<file path="src/rtl/spm_product_collector.sv">
`timescale 1ns/1ps
// spm_product_collector
// Collects the LSB-first serial product stream of a bit-serial multiplier
// into a 2N-bit parallel word and hands it to a consumer with a
// valid/ready handshake. A new start strobe always wins. If it arrives
// while a finished product is still unaccepted, that product is dropped
// and a one-cycle overrun pulse is raised.

module spm_product_collector #(
    parameter int N = 8
) (
    input  logic           clk,
    input  logic           rst,
    input  logic           start,
    input  logic           sbit,
    output logic [2*N-1:0] p,
    output logic           p_valid,
    input  logic           p_ready,
    output logic           busy,
    output logic           overrun
);

    localparam int PW = 2 * N;
    localparam int CW = $clog2(PW) + 1;

    // Count value held by the counter when the final (2N-th) sample is taken.
    localparam logic [CW-1:0] LAST_COUNT = CW'(PW - 1);

    typedef enum logic [1:0] {
        IDLE    = 2'd0,
        COLLECT = 2'd1,
        DONE    = 2'd2
    } state_t;

    state_t          r_state;
    state_t          w_nextState;
    logic [PW-1:0]   r_shiftReg;
    logic [CW-1:0]   r_count;
    logic            r_overrun;

    logic            w_sample;
    logic            w_lastSample;
    logic            w_discard;

    // A sampling edge is any COLLECT edge without start. The edge that sees
    // start only clears, so the first product bit arrives one edge later.
    assign w_sample     = (r_state == COLLECT) && !start;
    assign w_lastSample = w_sample && (r_count == LAST_COUNT);

    // A restart in DONE with no simultaneous accept throws away a product.
    assign w_discard    = (r_state == DONE) && start && !p_ready;

    // State register; reset drops any partial or finished product at once.
    always_ff @(posedge clk or negedge rst) begin
        if (!rst) begin
            r_state <= IDLE;
        end else begin
            r_state <= w_nextState;
        end
    end

    // Next-state logic: start restarts from every state, the 2N-th sample
    // completes the product, and an accept in DONE returns to IDLE.
    always_comb begin
        w_nextState = r_state;
        case (r_state)
            IDLE: begin
                if (start) begin
                    w_nextState = COLLECT;
                end
            end
            COLLECT: begin
                if (start) begin
                    w_nextState = COLLECT;
                end else if (w_lastSample) begin
                    w_nextState = DONE;
                end
            end
            DONE: begin
                if (start) begin
                    w_nextState = COLLECT;
                end else if (p_ready) begin
                    w_nextState = IDLE;
                end
            end
            default: begin
                w_nextState = IDLE;
            end
        endcase
    end

    // Shift register and sample counter. Start clears both. Each sample
    // shifts right with the new bit entering at the top, so after 2N samples
    // the first bit sits at bit 0. Outside of sampling both hold, which keeps
    // p frozen through DONE.
    always_ff @(posedge clk or negedge rst) begin
        if (!rst) begin
            r_shiftReg <= '0;
            r_count    <= '0;
        end else if (start) begin
            r_shiftReg <= '0;
            r_count    <= '0;
        end else if (w_sample) begin
            r_shiftReg <= {sbit, r_shiftReg[PW-1:1]};
            r_count    <= r_count + 1'b1;
        end
    end

    // Overrun flag: high for exactly the cycle after a product is discarded.
    always_ff @(posedge clk or negedge rst) begin
        if (!rst) begin
            r_overrun <= 1'b0;
        end else begin
            r_overrun <= w_discard;
        end
    end

    // Output decode uses registered state only, so no input reaches an
    // output without passing through a flop.
    always_comb begin
        busy    = (r_state == COLLECT);
        p_valid = (r_state == DONE);
        p       = r_shiftReg;
        overrun = r_overrun;
    end

    // Collecting and presenting a result are mutually exclusive.
    property pBusyValidExclusive;
        @(posedge clk) disable iff (!rst) !(busy && p_valid);
    endproperty
    aBusyValidExclusive: assert property (pBusyValidExclusive);

    // An overrun pulse always coincides with the restarted collection.
    property pOverrunImpliesBusy;
        @(posedge clk) disable iff (!rst) overrun |-> busy;
    endproperty
    aOverrunImpliesBusy: assert property (pOverrunImpliesBusy);

    // A held product does not move while the consumer stalls.
    property pHeldProductStable;
        @(posedge clk) disable iff (!rst)
            (p_valid && !p_ready && !start) |=> (p_valid && $stable(p));
    endproperty
    aHeldProductStable: assert property (pHeldProductStable);

    // The counter never runs past a full product.
    property pCountBounded;
        @(posedge clk) disable iff (!rst) r_count <= CW'(PW);
    endproperty
    aCountBounded: assert property (pCountBounded);

endmodule
</file>
<file path="config.mk">
export PLATFORM = asap7
export DESIGN_NAME = spm_product_collector
export DESIGN_NICKNAME = d
export VERILOG_FILES = /design/src/rtl/spm_product_collector.sv
export SDC_FILE = /design/constraint.sdc
export NUM_CORES = 1
export LEC_CHECK = 0
export ABC_AREA = 1
export BUFFER_PORTS_ARGS = -buffer_cell BUFx2_ASAP7_75t_R
export CAP_MARGIN = 20
export CORE_MARGIN = 3
export CORE_UTILIZATION = 54
export CORNER = BC
export CTS_CLUSTER_SIZE = 28
export DETAILED_ROUTE_END_ITERATION = 8
export GPL_ROUTABILITY_DRIVEN = 0
export PLACE_DENSITY = 0.76
export SLEW_MARGIN = 30
export SYNTH_ARGS = -nofsm -noshare
export SYNTH_HDL_FRONTEND = slang
export SYNTH_SLANG_ARGS = --single-unit
</file>
<file path="constraint.sdc">
# times in ps, capacitances in fF
create_clock -name clk -period 160 [get_ports clk]
set_clock_uncertainty 5 [all_clocks]
set_input_delay 24 -clock clk [delete_from_list [all_inputs] [get_ports clk]]
set_output_delay 24 -clock clk [all_outputs]
set_load 0.5 [all_outputs]
</file>
<file path="asap7_excerpts/config.mk">
# Excerpt of asap7/config.mk
# A value set with ?= is a default, which the design's own settings replace.
export DONT_USE_CELLS          = *x1p*_ASAP7* *xp*_ASAP7*
export DONT_USE_CELLS          += SDF* ICG*
export IO_PLACER_H             ?= M4
export IO_PLACER_V             ?= M5
export PLACE_DENSITY ?= 0.60
export MIN_ROUTING_LAYER       ?= M2
export MIN_CLK_ROUTING_LAYER   ?= M4
export MAX_ROUTING_LAYER       ?= M7
</file>
<file path="asap7_excerpts/tech.lef">
# Excerpt of asap7/lef/asap7_tech_1x_201209.lef
LAYER M1
  TYPE ROUTING ;
  DIRECTION VERTICAL ;
  PITCH 0.036 ;
  WIDTH 0.018 ;
END M1
LAYER M2
  TYPE ROUTING ;
  DIRECTION HORIZONTAL ;
  WIDTH 0.018 ;
  PITCH 0.045 0.036 ;
END M2
LAYER M3
  TYPE ROUTING ;
  DIRECTION VERTICAL ;
  PITCH 0.036 ;
  WIDTH 0.018 ;
END M3
LAYER M4
  TYPE ROUTING ;
  DIRECTION HORIZONTAL ;
  PITCH 0.048 ;
  WIDTH 0.024 ;
END M4
LAYER M5
  TYPE ROUTING ;
  DIRECTION VERTICAL ;
  PITCH 0.048 ;
  WIDTH 0.024 ;
END M5
LAYER M6
  TYPE ROUTING ;
  DIRECTION HORIZONTAL ;
  PITCH 0.064 ;
  WIDTH 0.032 ;
END M6
LAYER M7
  TYPE ROUTING ;
  DIRECTION VERTICAL ;
  PITCH 0.064 ;
  WIDTH 0.032 ;
  TYPE ROUTING ;
  DIRECTION VERTICAL ;
END M7
# Excerpt of asap7/lef/asap7sc7p5t_28_R_1x_220121a.lef
SITE asap7sc7p5t
  CLASS CORE ;
  SIZE 0.054 BY 0.270 ;
END asap7sc7p5t
</file>
<file path="asap7_excerpts/setRC.tcl">
# Excerpt of asap7/setRC.tcl
# kohm/um and fF/um, for estimates until the routed wires are extracted.
set_layer_rc -layer M2 -resistance 4.62311E-02 -capacitance 1.84542E-01
set_layer_rc -layer M3 -resistance 3.63251E-02 -capacitance 1.53955E-01
set_layer_rc -layer M4 -resistance 2.03083E-02 -capacitance 1.89434E-01
set_layer_rc -layer M5 -resistance 1.93005E-02 -capacitance 1.71593E-01
set_layer_rc -layer M6 -resistance 1.18619E-02 -capacitance 1.76146E-01
set_layer_rc -layer M7 -resistance 1.25311E-02 -capacitance 1.47030E-01
set_wire_rc -signal -resistance 3.23151E-02 -capacitance 1.73323E-01
set_wire_rc -clock -resistance 5.13971E-02 -capacitance 1.44549E-01
</file>
<file path="asap7_excerpts/cells.lib">
/* Excerpt of the cell library that the flow read, with its values unchanged. Cells: for some kinds
   of gate, the type with the most instances after synthesis (run 1). It also covers part of the
   worst setup path after layout (run 1). Delay tables are given for some arcs of that path. Further
   tables are examples, with their first few index points only. All files have the units and
   conditions of the first. Other cells, attributes and tables are omitted. */
/* asap7/lib/NLDM/asap7sc7p5t_AO_RVT_FF_nldm_211120.lib.gz */
library (asap7sc7p5t_AO_RVT_FF_nldm_211120) {
  delay_model : table_lookup;
  capacitive_load_unit (1,ff);
  leakage_power_unit : "1pW";
  time_unit : "1ps";
  voltage_unit : "1V";
  nom_temperature : 0;
  nom_voltage : 0.77;
  operating_conditions (PVT_0P77V_0C) {
    process : 1;
    temperature : 0;
    voltage : 0.77;
  }
  cell (AO22x2_ASAP7_75t_R) {
    area : 0.1458;
    leakage_power () {
      value : 123.291;
    }
    pin (Y) {
      direction : output;
      function : "(A1 * A2) + (B1 * B2)";
    }
    pin (A1) {
      direction : input;
      capacitance : 0.572704;
    }
    pin (A2) {
      direction : input;
      capacitance : 0.622443;
    }
    pin (B1) {
      direction : input;
      capacitance : 0.609381;
    }
    pin (B2) {
      direction : input;
      capacitance : 0.648766;
    }
  }
}
/* asap7/lib/NLDM/asap7sc7p5t_INVBUF_RVT_FF_nldm_220122.lib.gz */
library (asap7sc7p5t_INVBUF_RVT_FF_nldm_211120) {
  lu_table_template (delay_template_7x7_x1) {
    variable_1 : input_net_transition;
    variable_2 : total_output_net_capacitance;
  }
  cell (BUFx3_ASAP7_75t_R) {
    area : 0.08748;
    pin (Y) {
      direction : output;
      function : "A";
      timing () {
        related_pin : "A";
        timing_sense : positive_unate;
        timing_type : combinational;
        cell_fall (delay_template_7x7_x1) {
          index_1 ("5, 10, 20, 40, 80, 160, 320");
          index_2 ("1.44, 2.88, 5.76, 11.52, 23.04, 46.08, 92.16");
          values ( \
            "12.1753, 13.7857, 16.5021, 21.2998, 30.376, 48.2728, 83.9723", \
            "13.7892, 15.4008, 18.1104, 22.91, 31.9999, 49.9048, 85.5989", \
            "16.8735, 18.4813, 21.196, 26.0084, 35.091, 52.977, 88.6855", \
            "21.4569, 23.1935, 26.0286, 30.9357, 40.0614, 57.9568, 93.6266", \
            "27.9178, 29.7985, 32.795, 37.8172, 47.0131, 64.9496, 100.498", \
            "36.7644, 38.8452, 42.1467, 47.4446, 56.6964, 74.5096, 110.114", \
            "49.6091, 51.953, 55.6697, 61.3955, 71.0156, 88.8578, 124.479" \
          );
        }
      }
    }
    pin (A) {
      direction : input;
      capacitance : 0.693513;
    }
  }
  cell (INVx1_ASAP7_75t_R) {
    area : 0.04374;
    leakage_power () {
      value : 32.6162;
    }
    pin (Y) {
      direction : output;
      function : "!A";
    }
    pin (A) {
      direction : input;
      capacitance : 0.683716;
    }
  }
}
/* asap7/lib/NLDM/asap7sc7p5t_SIMPLE_RVT_FF_nldm_211120.lib.gz */
library (asap7sc7p5t_SIMPLE_RVT_FF_nldm_250407) {
  lu_table_template (delay_template_7x7) {
    variable_1 : input_net_transition;
    variable_2 : total_output_net_capacitance;
  }
  cell (NAND2x1_ASAP7_75t_R) {
    area : 0.08748;
    cell_leakage_power : 73.0228;
    leakage_power () {
      value : 73.0228;
    }
    pin (Y) {
      direction : output;
      function : "(!A) + (!B)";
    }
    pin (A) {
      direction : input;
      capacitance : 1.07898;
    }
    pin (B) {
      direction : input;
      capacitance : 1.08055;
    }
  }
  cell (NOR2x2_ASAP7_75t_R) {
    area : 0.1458;
    cell_leakage_power : 91.7483;
    leakage_power () {
      value : 91.7483;
    }
    pin (Y) {
      direction : output;
      function : "(!A * !B)";
      timing () {
        related_pin : "A";
        timing_sense : negative_unate;
        timing_type : combinational;
        cell_rise (delay_template_7x7) {
          index_1 ("5, 10, 20, 40, 80, 160, 320");
          index_2 ("1.44, 2.88, 5.76, 11.52, 23.04, 46.08, 92.16");
          values ( \
            "6.8297, 8.7579, 12.5229, 19.9704, 34.7929, 64.4084, 123.62", \
            "8.0315, 10.0268, 13.8147, 21.2859, 36.1249, 65.7731, 124.969", \
            "9.58337, 11.9701, 16.1739, 23.7155, 38.6001, 68.2467, 127.481", \
            "11.6661, 14.6001, 19.6314, 28.2149, 43.3857, 73.1102, 132.35", \
            "14.1402, 18.0453, 24.4266, 34.8936, 52.2971, 82.6742, 142.055", \
            "16.9904, 22.2108, 30.758, 44.065, 65.2626, 100.323, 161.283", \
            "20.6604, 27.5909, 38.731, 56.3035, 83.4551, 126.25, 196.536" \
          );
        }
      }
    }
    pin (A) {
      direction : input;
      capacitance : 2.10831;
    }
    pin (B) {
      direction : input;
      capacitance : 2.22658;
    }
  }
}
/* asap7/lib/NLDM/asap7sc7p5t_SEQ_RVT_FF_nldm_220123.lib */
library (asap7sc7p5t_SEQ_RVT_FF_nldm_220123) {
  lu_table_template (delay_template_7x7) {
    variable_1 : input_net_transition;
    variable_2 : total_output_net_capacitance;
  }
  power_lut_template (passive_power_template_7x1) {
    variable_1 : input_transition_time;
  }
  cell (DFFASRHQNx1_ASAP7_75t_R) {
    area : 0.37908;
    leakage_power () {
      value : 190.671;
    }
    pin (QN) {
      direction : output;
      function : "IQN";
      timing () {
        related_pin : "CLK";
        timing_sense : non_unate;
        timing_type : rising_edge;
        cell_fall (delay_template_7x7) {
          index_1 ("5, 10, 20, 40, 80, 160, 320");
          index_2 ("0.72, 1.44, 2.88, 5.76, 11.52, 23.04, 46.08");
          values ( \
            "36.5224, 40.4407, 46.7566, 56.3899, 71.9257, 99.6584, 153.253", \
            "38.0546, 41.9779, 48.2945, 57.9249, 73.4601, 101.169, 154.744", \
            "40.8568, 44.7739, 51.0991, 60.73, 76.2625, 103.966, 157.508", \
            "45.0069, 48.9207, 55.2367, 64.8754, 80.4174, 108.155, 161.747", \
            "50.5199, 54.4289, 60.7485, 70.3828, 85.9414, 113.695, 167.257", \
            "57.7569, 61.6462, 67.9493, 77.5765, 93.1119, 120.851, 174.49", \
            "66.8251, 70.6945, 76.9778, 86.5942, 102.135, 129.85, 183.41" \
          );
        }
      }
    }
    pin (CLK) {
      direction : input;
      capacitance : 0.503152;
      internal_power () {
        when : "(!D * !RESETN * !SETN * !QN)";
        rise_power (passive_power_template_7x1) {
          index_1 ("5, 10, 20");
          values ( \
            "0.3345, 0.32966, 0.324972" \
          );
        }
      }
    }
    pin (D) {
      direction : input;
      capacitance : 0.623429;
    }
    pin (RESETN) {
      direction : input;
      capacitance : 0.802909;
    }
    pin (SETN) {
      direction : input;
      capacitance : 1.16446;
    }
    ff (IQN,IQNN) {
      clear : "!SETN";
      clocked_on : "CLK";
      next_state : "!D";
      preset : "!RESETN";
    }
  }
}
</file>
# Word-level counts from Yosys, hierarchy flattened
# Cells that the tools add are included.
[totals] word_cells=30 ramBits=0 output_inout_bits=19 romBits=0 reg_bits=24 mem_count=0 latchBits=0
[op_classes] add_sub_neg=1 n_shift=0 n_reduce_logical=9 magnitude_cmp=0 bitwise=0 multipliers=0 div_mod_pow=0 muxes=10 n_eq_ne=6
[ops] cell="16-bit two-way mux" count=2
[ops] cell="2-bit two-way mux" count=5
[ops] cell="5-bit two-way mux" count=2
[ops] cell="3-bit by 2-bit != test with 1-bit output (second input constant)" count=2
[ops] cell="2-bit case mux with 3 select lines" count=1
[ops] cell="5-bit by 1-bit adder with 5-bit output (second input constant)" count=1
[ops] cell="5-bit by 4-bit equality test with 1-bit output (second input constant)" count=1
[ops] cell="1-bit logical AND" count=4
[ops] cell="3-bit AND reduction" count=1
[ops] cell="2-bit by 1-bit equality test with 1-bit output (second input constant)" count=1
[ops] cell="2-bit equality test (second input constant)" count=1
[ops] cell="1-bit logical NOT" count=2
[ops] cell="2-bit logical NOT" count=1
[ops] cell="2-bit != test (second input constant)" count=1
[ops] cell="2-bit nonzero test" count=1

# Longest topological paths before layout
# Gate-level depths: netlist (run 1).
[depth] depth_word=6 ltp_mapped=6

# Worst setup path before layout (run 1)
# No wires, ideal clock.
[synth_path] path_kind="reg-to-reg" from="register r_state[1]" to="register r_count[0]" path_buffers=1 slack_ps=11.5 stages_incl_launch_ff=7 arrival_ps=128.3 setup_ps=15.3 period_less_slack_ps=148.5 cell_sequence="DFFASRHQNx1 -> INVx4 -> NOR2x2 -> NOR2x2 -> BUFx6f -> NOR2x2 -> AOI21x1"
[synth_between] elab_chain_cells=3
[synth_rtl] element="from (decl)" line_no="35" rtl="state_t r_state;"
[synth_rtl] element="from (signal assigned)" line_no="58" rtl="r_state <= w_nextState;"
[synth_rtl] element="2-bit by 1-bit equality test with 1-bit output"
[synth_rtl] element="net busy" line_no="19" rtl="output logic busy,"
[synth_rtl] element="1-bit logical AND" line_no="47" rtl="assign w_sample = (r_state == COLLECT) && !start;"
[synth_rtl] element="2-bit nonzero test (no source line)"
[synth_rtl] element="to (signal assigned)" line_no="105" rtl="r_count <= r_count + 1'b1;"
[synth_rtl] element="to (decl)" line_no="38" rtl="logic [CW-1:0] r_count;"
# The timed path passes the listed nets, and every way through them passes these cells.
# A chain may end at the register's enable or synchronous reset.

# Worst setup path after layout (run 1)
[layout_path] from="register r_state[1]" to="output p_valid"
[layout_between] elab_chain_cells=1
[layout_rtl] element="2-bit equality test" line_no="122" rtl="p_valid = (r_state == DONE);"
[layout_rtl] element="to (decl)" line_no="17" rtl="output logic p_valid,"
# Every way passes these cells.

# Use of the excerpt's cells after synthesis (run 1)
[synth_cell_usage] lib_cell="DFFASRHQNx1" count=24 area_um2=9.098
[synth_cell_usage] lib_cell="INVx1" count=21 area_um2=0.919
[synth_cell_usage] lib_cell="AO22x2" count=9 area_um2=1.312
[synth_cell_usage] lib_cell="NAND2x1" count=5 area_um2=0.437
[synth_cell_usage] lib_cell="NOR2x2" count=4 area_um2=0.583
[synth_cell_usage] lib_cell="BUFx3" count=1 area_um2=0.087
[synth_cell_usage] lib_cell="other types (12)" count=30 area_um2=3.310
[synth_cell_usage] lib_cell="all cells" count=94 area_um2=15.746

# Slew, load and delay along the final worst setup path (run 1)
# With extracted wires. A load is pins plus wire; the timer also models wire resistance, so a delay can differ from the table's value at that load.
[layout_launch] path_kind="reg-to-output" launch_clock_arrival_ps=35.0
[layout_path_arcs] lib_cell="DFFASRHQNx1" pins="CLK to QN" edges="rise to fall" input_wire_delay_ps=0.0 in_slew_ps=27.7 output_load_fF=4.14 arc_delay_ps=56.8 t_out_ps=91.8
[layout_path_arcs] lib_cell="BUFx3" pins="A to Y" edges="fall to fall" input_wire_delay_ps=0.2 in_slew_ps=34.3 output_load_fF=2.14 arc_delay_ps=20.9 t_out_ps=112.9
[layout_path_arcs] lib_cell="NOR2x2" pins="A to Y" edges="fall to rise" input_wire_delay_ps=0.2 in_slew_ps=8.0 output_load_fF=1.53 arc_delay_ps=7.7 t_out_ps=120.7
[layout_path_arcs] lib_cell="BUFx3" pins="A to Y" edges="rise to rise" input_wire_delay_ps=0.1 in_slew_ps=11.1 output_load_fF=0.75 arc_delay_ps=12.6 t_out_ps=133.5
[layout_capture] arrival_ps=133.6 required_ps=131.0 slack_ps=-2.6

==> flow_summary_export.csv, run 1 <==
group,metric,value,unit
run_status,status,"finished with violations",
run_status,violations,"setup timing",
critical_path,r2r.worst_path.cells,6,
critical_path,timing.reg2reg.setup_slack,6,ps
synthesis,async_flop_share,1.00,
timing,worst_slew_pin_slew,75.0,ps
die,pin_count,24,
finish,diodes_inserted,0,
min_path,worst_hold_startpoint,"start",
critical_path,cp.arrival,134,ps
die,fp.dieH,11.4,microns
routing,first_iter_violations,24,
clock_tree,cts_htree_levels,1,
routing,post_drt_wl_per_cell,1.60,microns
critical_path,cp_num_buf_inv,2,
synthesis,synth_top_area_share,0.578,
timing,final_min_period_over_clock_period,1.02,
timing,timing.slew.headroom,0.766,
critical_path,critical_setup_path_class,"register to output port",
synthesis,yosys.area.top_type,"DFFASRHQNx1_ASAP7_75t_R",
finish,fillers,136,
power,power_leakage,8.84,nW
finish,flow.area_growth_from_synthesis,30.5,%
min_path,holdCritPathClass,"primary input to register",
synthesis,yosys_warnings,1,
timing,timing_hold_violations_final,0,
critical_path,critical-path-top-delay-family,"flip-flops",
routing,num_vias,1030,
global_route,largest_net_degree_at_the_start_of_global_routing,25,
timing,timing.final.crit_period,163,ps
global_route,grtUsageTotal,0.0279,
synthesis,synth.cell_area,15.7,sq um
global_route,m2_usage_grt,0.0526,
power,share_of_total_power_in_the_clock_network,0.336,
routing,route.final.wire_length,304,microns
global_route,grt_overflow,0,
critical_path,setup.worst_path.start,"r_state[1]",
place,detailedPlacementHpwl,236,microns
global_route,grt-busiest-layer,"M3",
die,floorplan.die_area,130,sq um
critical_path,path_cells,"BUFx3, NOR2x2, BUFx3",
die,die_x,11.4,microns
critical_path,setup.worst_path.end_class,"output port",
timing,setup_slack,-2.56,ps
synthesis,synthDistinctLibCells,18,
clock_tree,clk_pin_slew_worst_paths,28,ps
timing,fin_setup_tns,-2.56,ps
place,port_buffers,23,
synthesis,synth-seq-area-share,0.578,
synthesis,yosys_register_bits,24,
synthesis,dominantRegCellSynth,"DFFASRHQNx1_ASAP7_75t_R",
clock_tree,max-clock-path-buffers,2,
power,power-per-cell-area,17400,nW/um^2
finish,area_of_the_multi_input_gates,5.28,sq um
global_route,use_m3,0.0535,
synthesis,synthCells,94,
clock_tree,clockRootBuffer,"BUFx2_ASAP7_75t_R",
clock_tree,cts_tree,"built",
critical_path,timing.critical_path.slowest_stage_cell,"DFFASRHQNx1_ASAP7_75t_R",
critical_path,critical_path.most_common_cell,"BUFx3_ASAP7_75t_R",
synthesis,count_leader_synth,"DFFASRHQNx1_ASAP7_75t_R",
synthesis,synth_area_per_cell,0.168,sq um
global_route,first_global_vias,948,
power,switch_share,0.349,
synthesis,synth.area.top_cells,"DFFASRHQNx1_ASAP7_75t_R (58%), AO22x2_ASAP7_75t_R (8.3%), AO22x1_ASAP7_75t_R (5.8%)",
die,initial_core_utilization,0.574,
critical_path,rr_startpoint,"r_state[1]",
finish,utilization,0.749,
die,standard_cell_row_count,19,
finish,nets,158,
power,switchingPower,0.125,mW
timing,timing_limited_maximum_frequency,6150,MHz
timing,slew_violations,0,
power,power.ir.vdd_worst,8.09,mV
finish,seqCellArea,9.10,sq um
power,power.sequential.fraction,0.448,
clock_tree,clock_sink_count,24,
critical_path,worstReg2RegEnd,"r_count[0]",
routing,antenna_violating_nets_post_route,0,
routing,drtPass1Iterations,3,
clock_tree,clock_buffers_created_by_tritoncts,3,
synthesis,synth.cells.most_frequent,"DFFASRHQNx1_ASAP7_75t_R (24), INVx1_ASAP7_75t_R (21), AO22x2_ASAP7_75t_R (9)",
finish,drive_gt1_frac,0.362,
global_route,grt_pass1_wl,473,microns
job,maxCapViolations,0,
timing,setup_viol_count_final,1,
global_route,grt_util_m4,0.0193,
timing,rsz0062_at_grt,"yes",
power,p_comb_frac,0.216,
routing,route.detailed.drc,0,
critical_path,critical_path_rt,131,ps
critical_path,critical_path.max_fanout,3,
critical_path,timing_endpoint_of_the_critical_path,"p_valid",
critical_path,critPathMaxStageDelay,57,ps
power,cellInternalPower,0.233,mW
clock_tree,clk-insertion-delay-late,36,ps
critical_path,crit_path_start_kind,"register",
die,coreArea,27.4,sq um
routing,routed_via_density,5.42,
critical_path,cp.depth,3,
==> state kept, by name (all words and copies together) (netlist names) <==
register	flops
r_state	2
p	16
r_count	5
overrun	1
==> repair_timing <==
item,CTS,global route
pin swaps,0,0
gates cloned,0,1
endpoints found under the hold margin,27,4
setup buffers,3,2
hold buffers,3,1
resized for setup,3,0
endpoints found under the setup margin,2,6
==> cells in the final DEF (no fill, tap or decap), types with 4 or more instances in the layout <==
cell	Yosys	routed
BUFx2_ASAP7_75t_R	0	28
DFFASRHQNx1_ASAP7_75t_R	24	24
TIEHIx1_ASAP7_75t_R	1	24
INVx1_ASAP7_75t_R	21	21
AO22x2_ASAP7_75t_R	9	9
BUFx3_ASAP7_75t_R	1	8
AO22x1_ASAP7_75t_R	7	7
NOR2x2_ASAP7_75t_R	4	5
NAND2x1_ASAP7_75t_R	5	5
NOR2x1_ASAP7_75t_R	4	4
OAI21x1_ASAP7_75t_R	4	4
AOI21x1_ASAP7_75t_R	4	4
==> power by group through the flow <==
stage | Combinational, mW | Sequential (mW) | Clock [mW]
floorplan | 0.0465 | 0.171 | 0
finish | 0.0775 | 0.161 | 0.120
global route | 0.0811 | 0.161 | 0.128
global placement | 0.0696 | 0.165 | 0
CTS | 0.0741 | 0.160 | 0.121
detailed placement | 0.0709 | 0.165 | 0
==> area by class of cell <==
cell class	count	area share
Sequential cell	24	0.443
Tie cell	24	0.0511
Multi-Input combinational cell	44	0.257
Inverter	23	0.0532
Clock buffer	4	0.0192
Timing Repair Buffer	33	0.123
Tap cell	38	0.0539
==> kinds of logic after synthesis <==
family / synth area share
buf+inv: 0.0935
compound gates: 0.206
flops: 0.578
simple gates: 0.119
other cells: 0.00278
==> worst reg2reg max path: stages (launching register included) <==
cell	delay, ps
DFFASRHQNx1_ASAP7_75t_R	57
INVx4_ASAP7_75t_R	11
NOR2x2_ASAP7_75t_R	9
BUFx3_ASAP7_75t_R	17
NOR2x2_ASAP7_75t_R	21
NOR2x2_ASAP7_75t_R	14
AOI21x1_ASAP7_75t_R	10
==> through the flow <==
step                power [mW]  area, sq um  std cells  setup WS, ps  hold WS [ps]
floorplan                0.218         16.8        117          11.5          2.10
global placement         0.235         19.2        176          9.40          31.4
detailed placement       0.236         19.2        176          5.57          31.5
CTS                      0.355         20.2        186         -3.36         0.896
global route             0.370         20.5        190         -7.29          1.53
finish                   0.358         20.5        190         -2.56          3.81
==> per-layer routing <==
metal | up-vias | share of wire | wire length (microns)
M1 | 392 | - | -
M2 | 565 | 0.34 | 103
M3 | 57 | 0.48 | 146
M4 | 16 | 0.13 | 38
M5 | 0 | 0.049 | 15
M6 | 0 | 0 | 0
M7 | - | 0 | 0
==> worst min path at each step <==
stage | endpoint | slack [ps] | cells past startpoint
2_1_floorplan | overrun | 2 | 0
3_3_place_gp | overrun | 31 | 1
3_5_place_dp | r_count[1] | 31 | 1
4_1_cts | overrun | 0.9 | 2
5_1_grt | overrun | 2 | 2
6_report | overrun | 4 | 2
Note: power is estimated with default switching activity, not from simulation.
==> run 2: changes to the inputs <==
--- a/config.mk
+++ b/config.mk
@@ -7,9 +7,11 @@
 export LEC_CHECK = 0
 export ABC_AREA = 1
 export BUFFER_PORTS_ARGS = -buffer_cell BUFx2_ASAP7_75t_R
-export CAP_MARGIN = 20
+export CAP_MARGIN = 30
+export CELL_PAD_IN_SITES_DETAIL_PLACEMENT = 1
+export CELL_PAD_IN_SITES_GLOBAL_PLACEMENT = 2
 export CORE_MARGIN = 3
-export CORE_UTILIZATION = 54
+export CORE_UTILIZATION = 37
 export CORNER = BC
 export CTS_CLUSTER_SIZE = 28
 export DETAILED_ROUTE_END_ITERATION = 8
==> flow_summary_export.csv, run 2 (synthesis gave the netlist of run 1 again) <==
group,metric,value,unit
place,detailedPlacementHpwl,254,microns
place,placed_cells_incl_taps,184,
finish,flow.area_growth_from_synthesis,35.3,%
die,standard_cell_row_count,23,
clock_tree,cts_tree,"built",
clock_tree,clockRootBuffer,"BUFx2_ASAP7_75t_R",
global_route,grt_pass1_wl,532,microns
timing,timing_hold_violations_final,1,
critical_path,critical_path.max_fanout,2,
finish,nets,161,
finish,max_ffs_per_register,16,
run_status,violations,"hold timing, setup timing",
timing,timing.final.crit_period,161,ps
clock_tree,clk-insertion-delay-late,37,ps
timing,fin_setup_tns,-0.882,ps
critical_path,critical_path_rt,131,ps
power,power.ir.vdd_worst,5.31,mV
routing,antenna_violating_nets_post_route,0,
job,maxCapViolations,0,
clock_tree,clk_pin_slew_worst_paths,31,ps
timing,setup_slack,-0.882,ps
power,tot_pwr,0.348,mW
routing,routed_via_density,5.23,
finish,drive_gt1_frac,0.387,
timing,rsz0062_at_grt,"yes",
finish,mostFrequentLayoutCells,"BUFx2_ASAP7_75t_R (27), DFFASRHQNx1_ASAP7_75t_R (24), TIEHIx1_ASAP7_75t_R (24)",
power,power-per-cell-area,16300,nW/um^2
routing,num_vias,1051,
finish,diodes_inserted,0,
timing,timing.slew.headroom,0.748,
routing,drtPass1Iterations,2,
routing,first_iter_violations,12,
die,die_x,12.5,microns
die,pin_count,24,
min_path,holdCritPathClass,"primary input to asynchronous set/reset pin",
timing,worst_slew_pin_slew,80.6,ps
timing,slew_violations,0,
critical_path,crit_path_start_kind,"register",
die,floorplan.die_area,157,sq um
critical_path,cp.arrival,132,ps
finish,final_cells,201,
global_route,grt_overflow,0,
die,coreArea,40.2,sq um
clock_tree,clock_sink_count,24,
clock_tree,cts_htree_levels,1,
timing,final_min_period_over_clock_period,1.01,
timing,worst_hold_slack_across_all_endpoints,-0.0616,ps
routing,post_drt_wl_per_cell,1.71,microns
critical_path,setup.worst_path.end_class,"output port",
global_route,largest_net_degree_at_the_start_of_global_routing,25,
place,port_buffers,23,
timing,timing_limited_maximum_frequency,6220,MHz
critical_path,r2r.worst_path.cells,6,
clock_tree,max-clock-path-buffers,2,
routing,route.detailed.drc,0,
power,power_leakage,9.39,nW
global_route,first_global_vias,1037,
die,initial_core_utilization,0.391,
die,fp.dieH,12.5,microns
timing,setup_viol_count_final,1,
finish,layout_commonest_cell,"BUFx2_ASAP7_75t_R",
global_route,grtUsageTotal,0.0269,
run_status,status,"finished with violations",
routing,route.final.wire_length,343,microns
clock_tree,clock_buffers_created_by_tritoncts,3,
critical_path,critical_setup_path_class,"register to output port",
[run 2: cell count changes in the layout (fill, tap and decap cells not counted), sizes merged]
cell	delta
BUF	+2
INV	+1
[run 2: report_power, final]
group          total (mW)  switching, mW  internal (mW)
registers           0.160         0.0111          0.149
logic              0.0854         0.0495         0.0359
clock network       0.103         0.0730         0.0295
[run 2: metal layers]
metal | vias up | track usage | wire length [microns]
M4 | 15 | 0.0158 | 31
M6 | 0 | 0 | 0
M1 | 398 | - | -
M2 | 602 | 0.0520 | 128
M7 | - | 0 | 0
M5 | 0 | 0.00975 | 17
M3 | 36 | 0.0537 | 165
[run 2: critical path, stage by stage (launching register included)]
cell	delay [ps]
DFFASRHQNx1_ASAP7_75t_R	55
BUFx3_ASAP7_75t_R	20
NOR2x2_ASAP7_75t_R	7
BUFx3_ASAP7_75t_R	12
[run 2: what timing repair did]
| action | 4_1_cts | 5_1_grt |
|---|---|---|
| hold buffers | 3 | 0 |
| hold endpoints to repair | 27 | 0 |
| gates cloned | 0 | 2 |
| endpoints found under the setup margin | 2 | 20 |
| resized for setup | 2 | 4 |
| setup buffers | 6 | 2 |
| pin swaps | 1 | 2 |
[run 2: metrics by stage]
stage	utilization	cell area, sq um	setup slack (ps)
final	0.529	21.3	-0.882
after global placement	0.484	19.5	8.37
after detailed placement	0.484	19.5	3.46
after global routing	0.529	21.3	-6.62
after CTS	0.515	20.7	-1.96
after floorplan	-	16.8	11.5
[run 2: cell type report]
cell class / count / area [sq um]
fillers: 277 / 18.9
flip-flops and latches: 24 / 9.10
clock buffers: 3 / 0.219
well taps: 46 / 1.34
multi-input cells: 44 / 5.39
repair buffers: 36 / 3.03
inverters: 23 / 1.09
clock inverters: 1 / 0.0729
tie cells: 24 / 1.05
[run 2: worst paths after layout]
path	from	endpoint	slack (ps)
min in group clk	sbit	p[15]	3
worst min register to register	r_count[4]	r_count[4]	34
max in group asynchronous	rst	r_count[1]	131
worst max-delay path	r_state[0]	busy	-0.9
worst max register to register	r_state[0]	r_count[3]	4
worst min-delay path	rst	overrun	-0.06
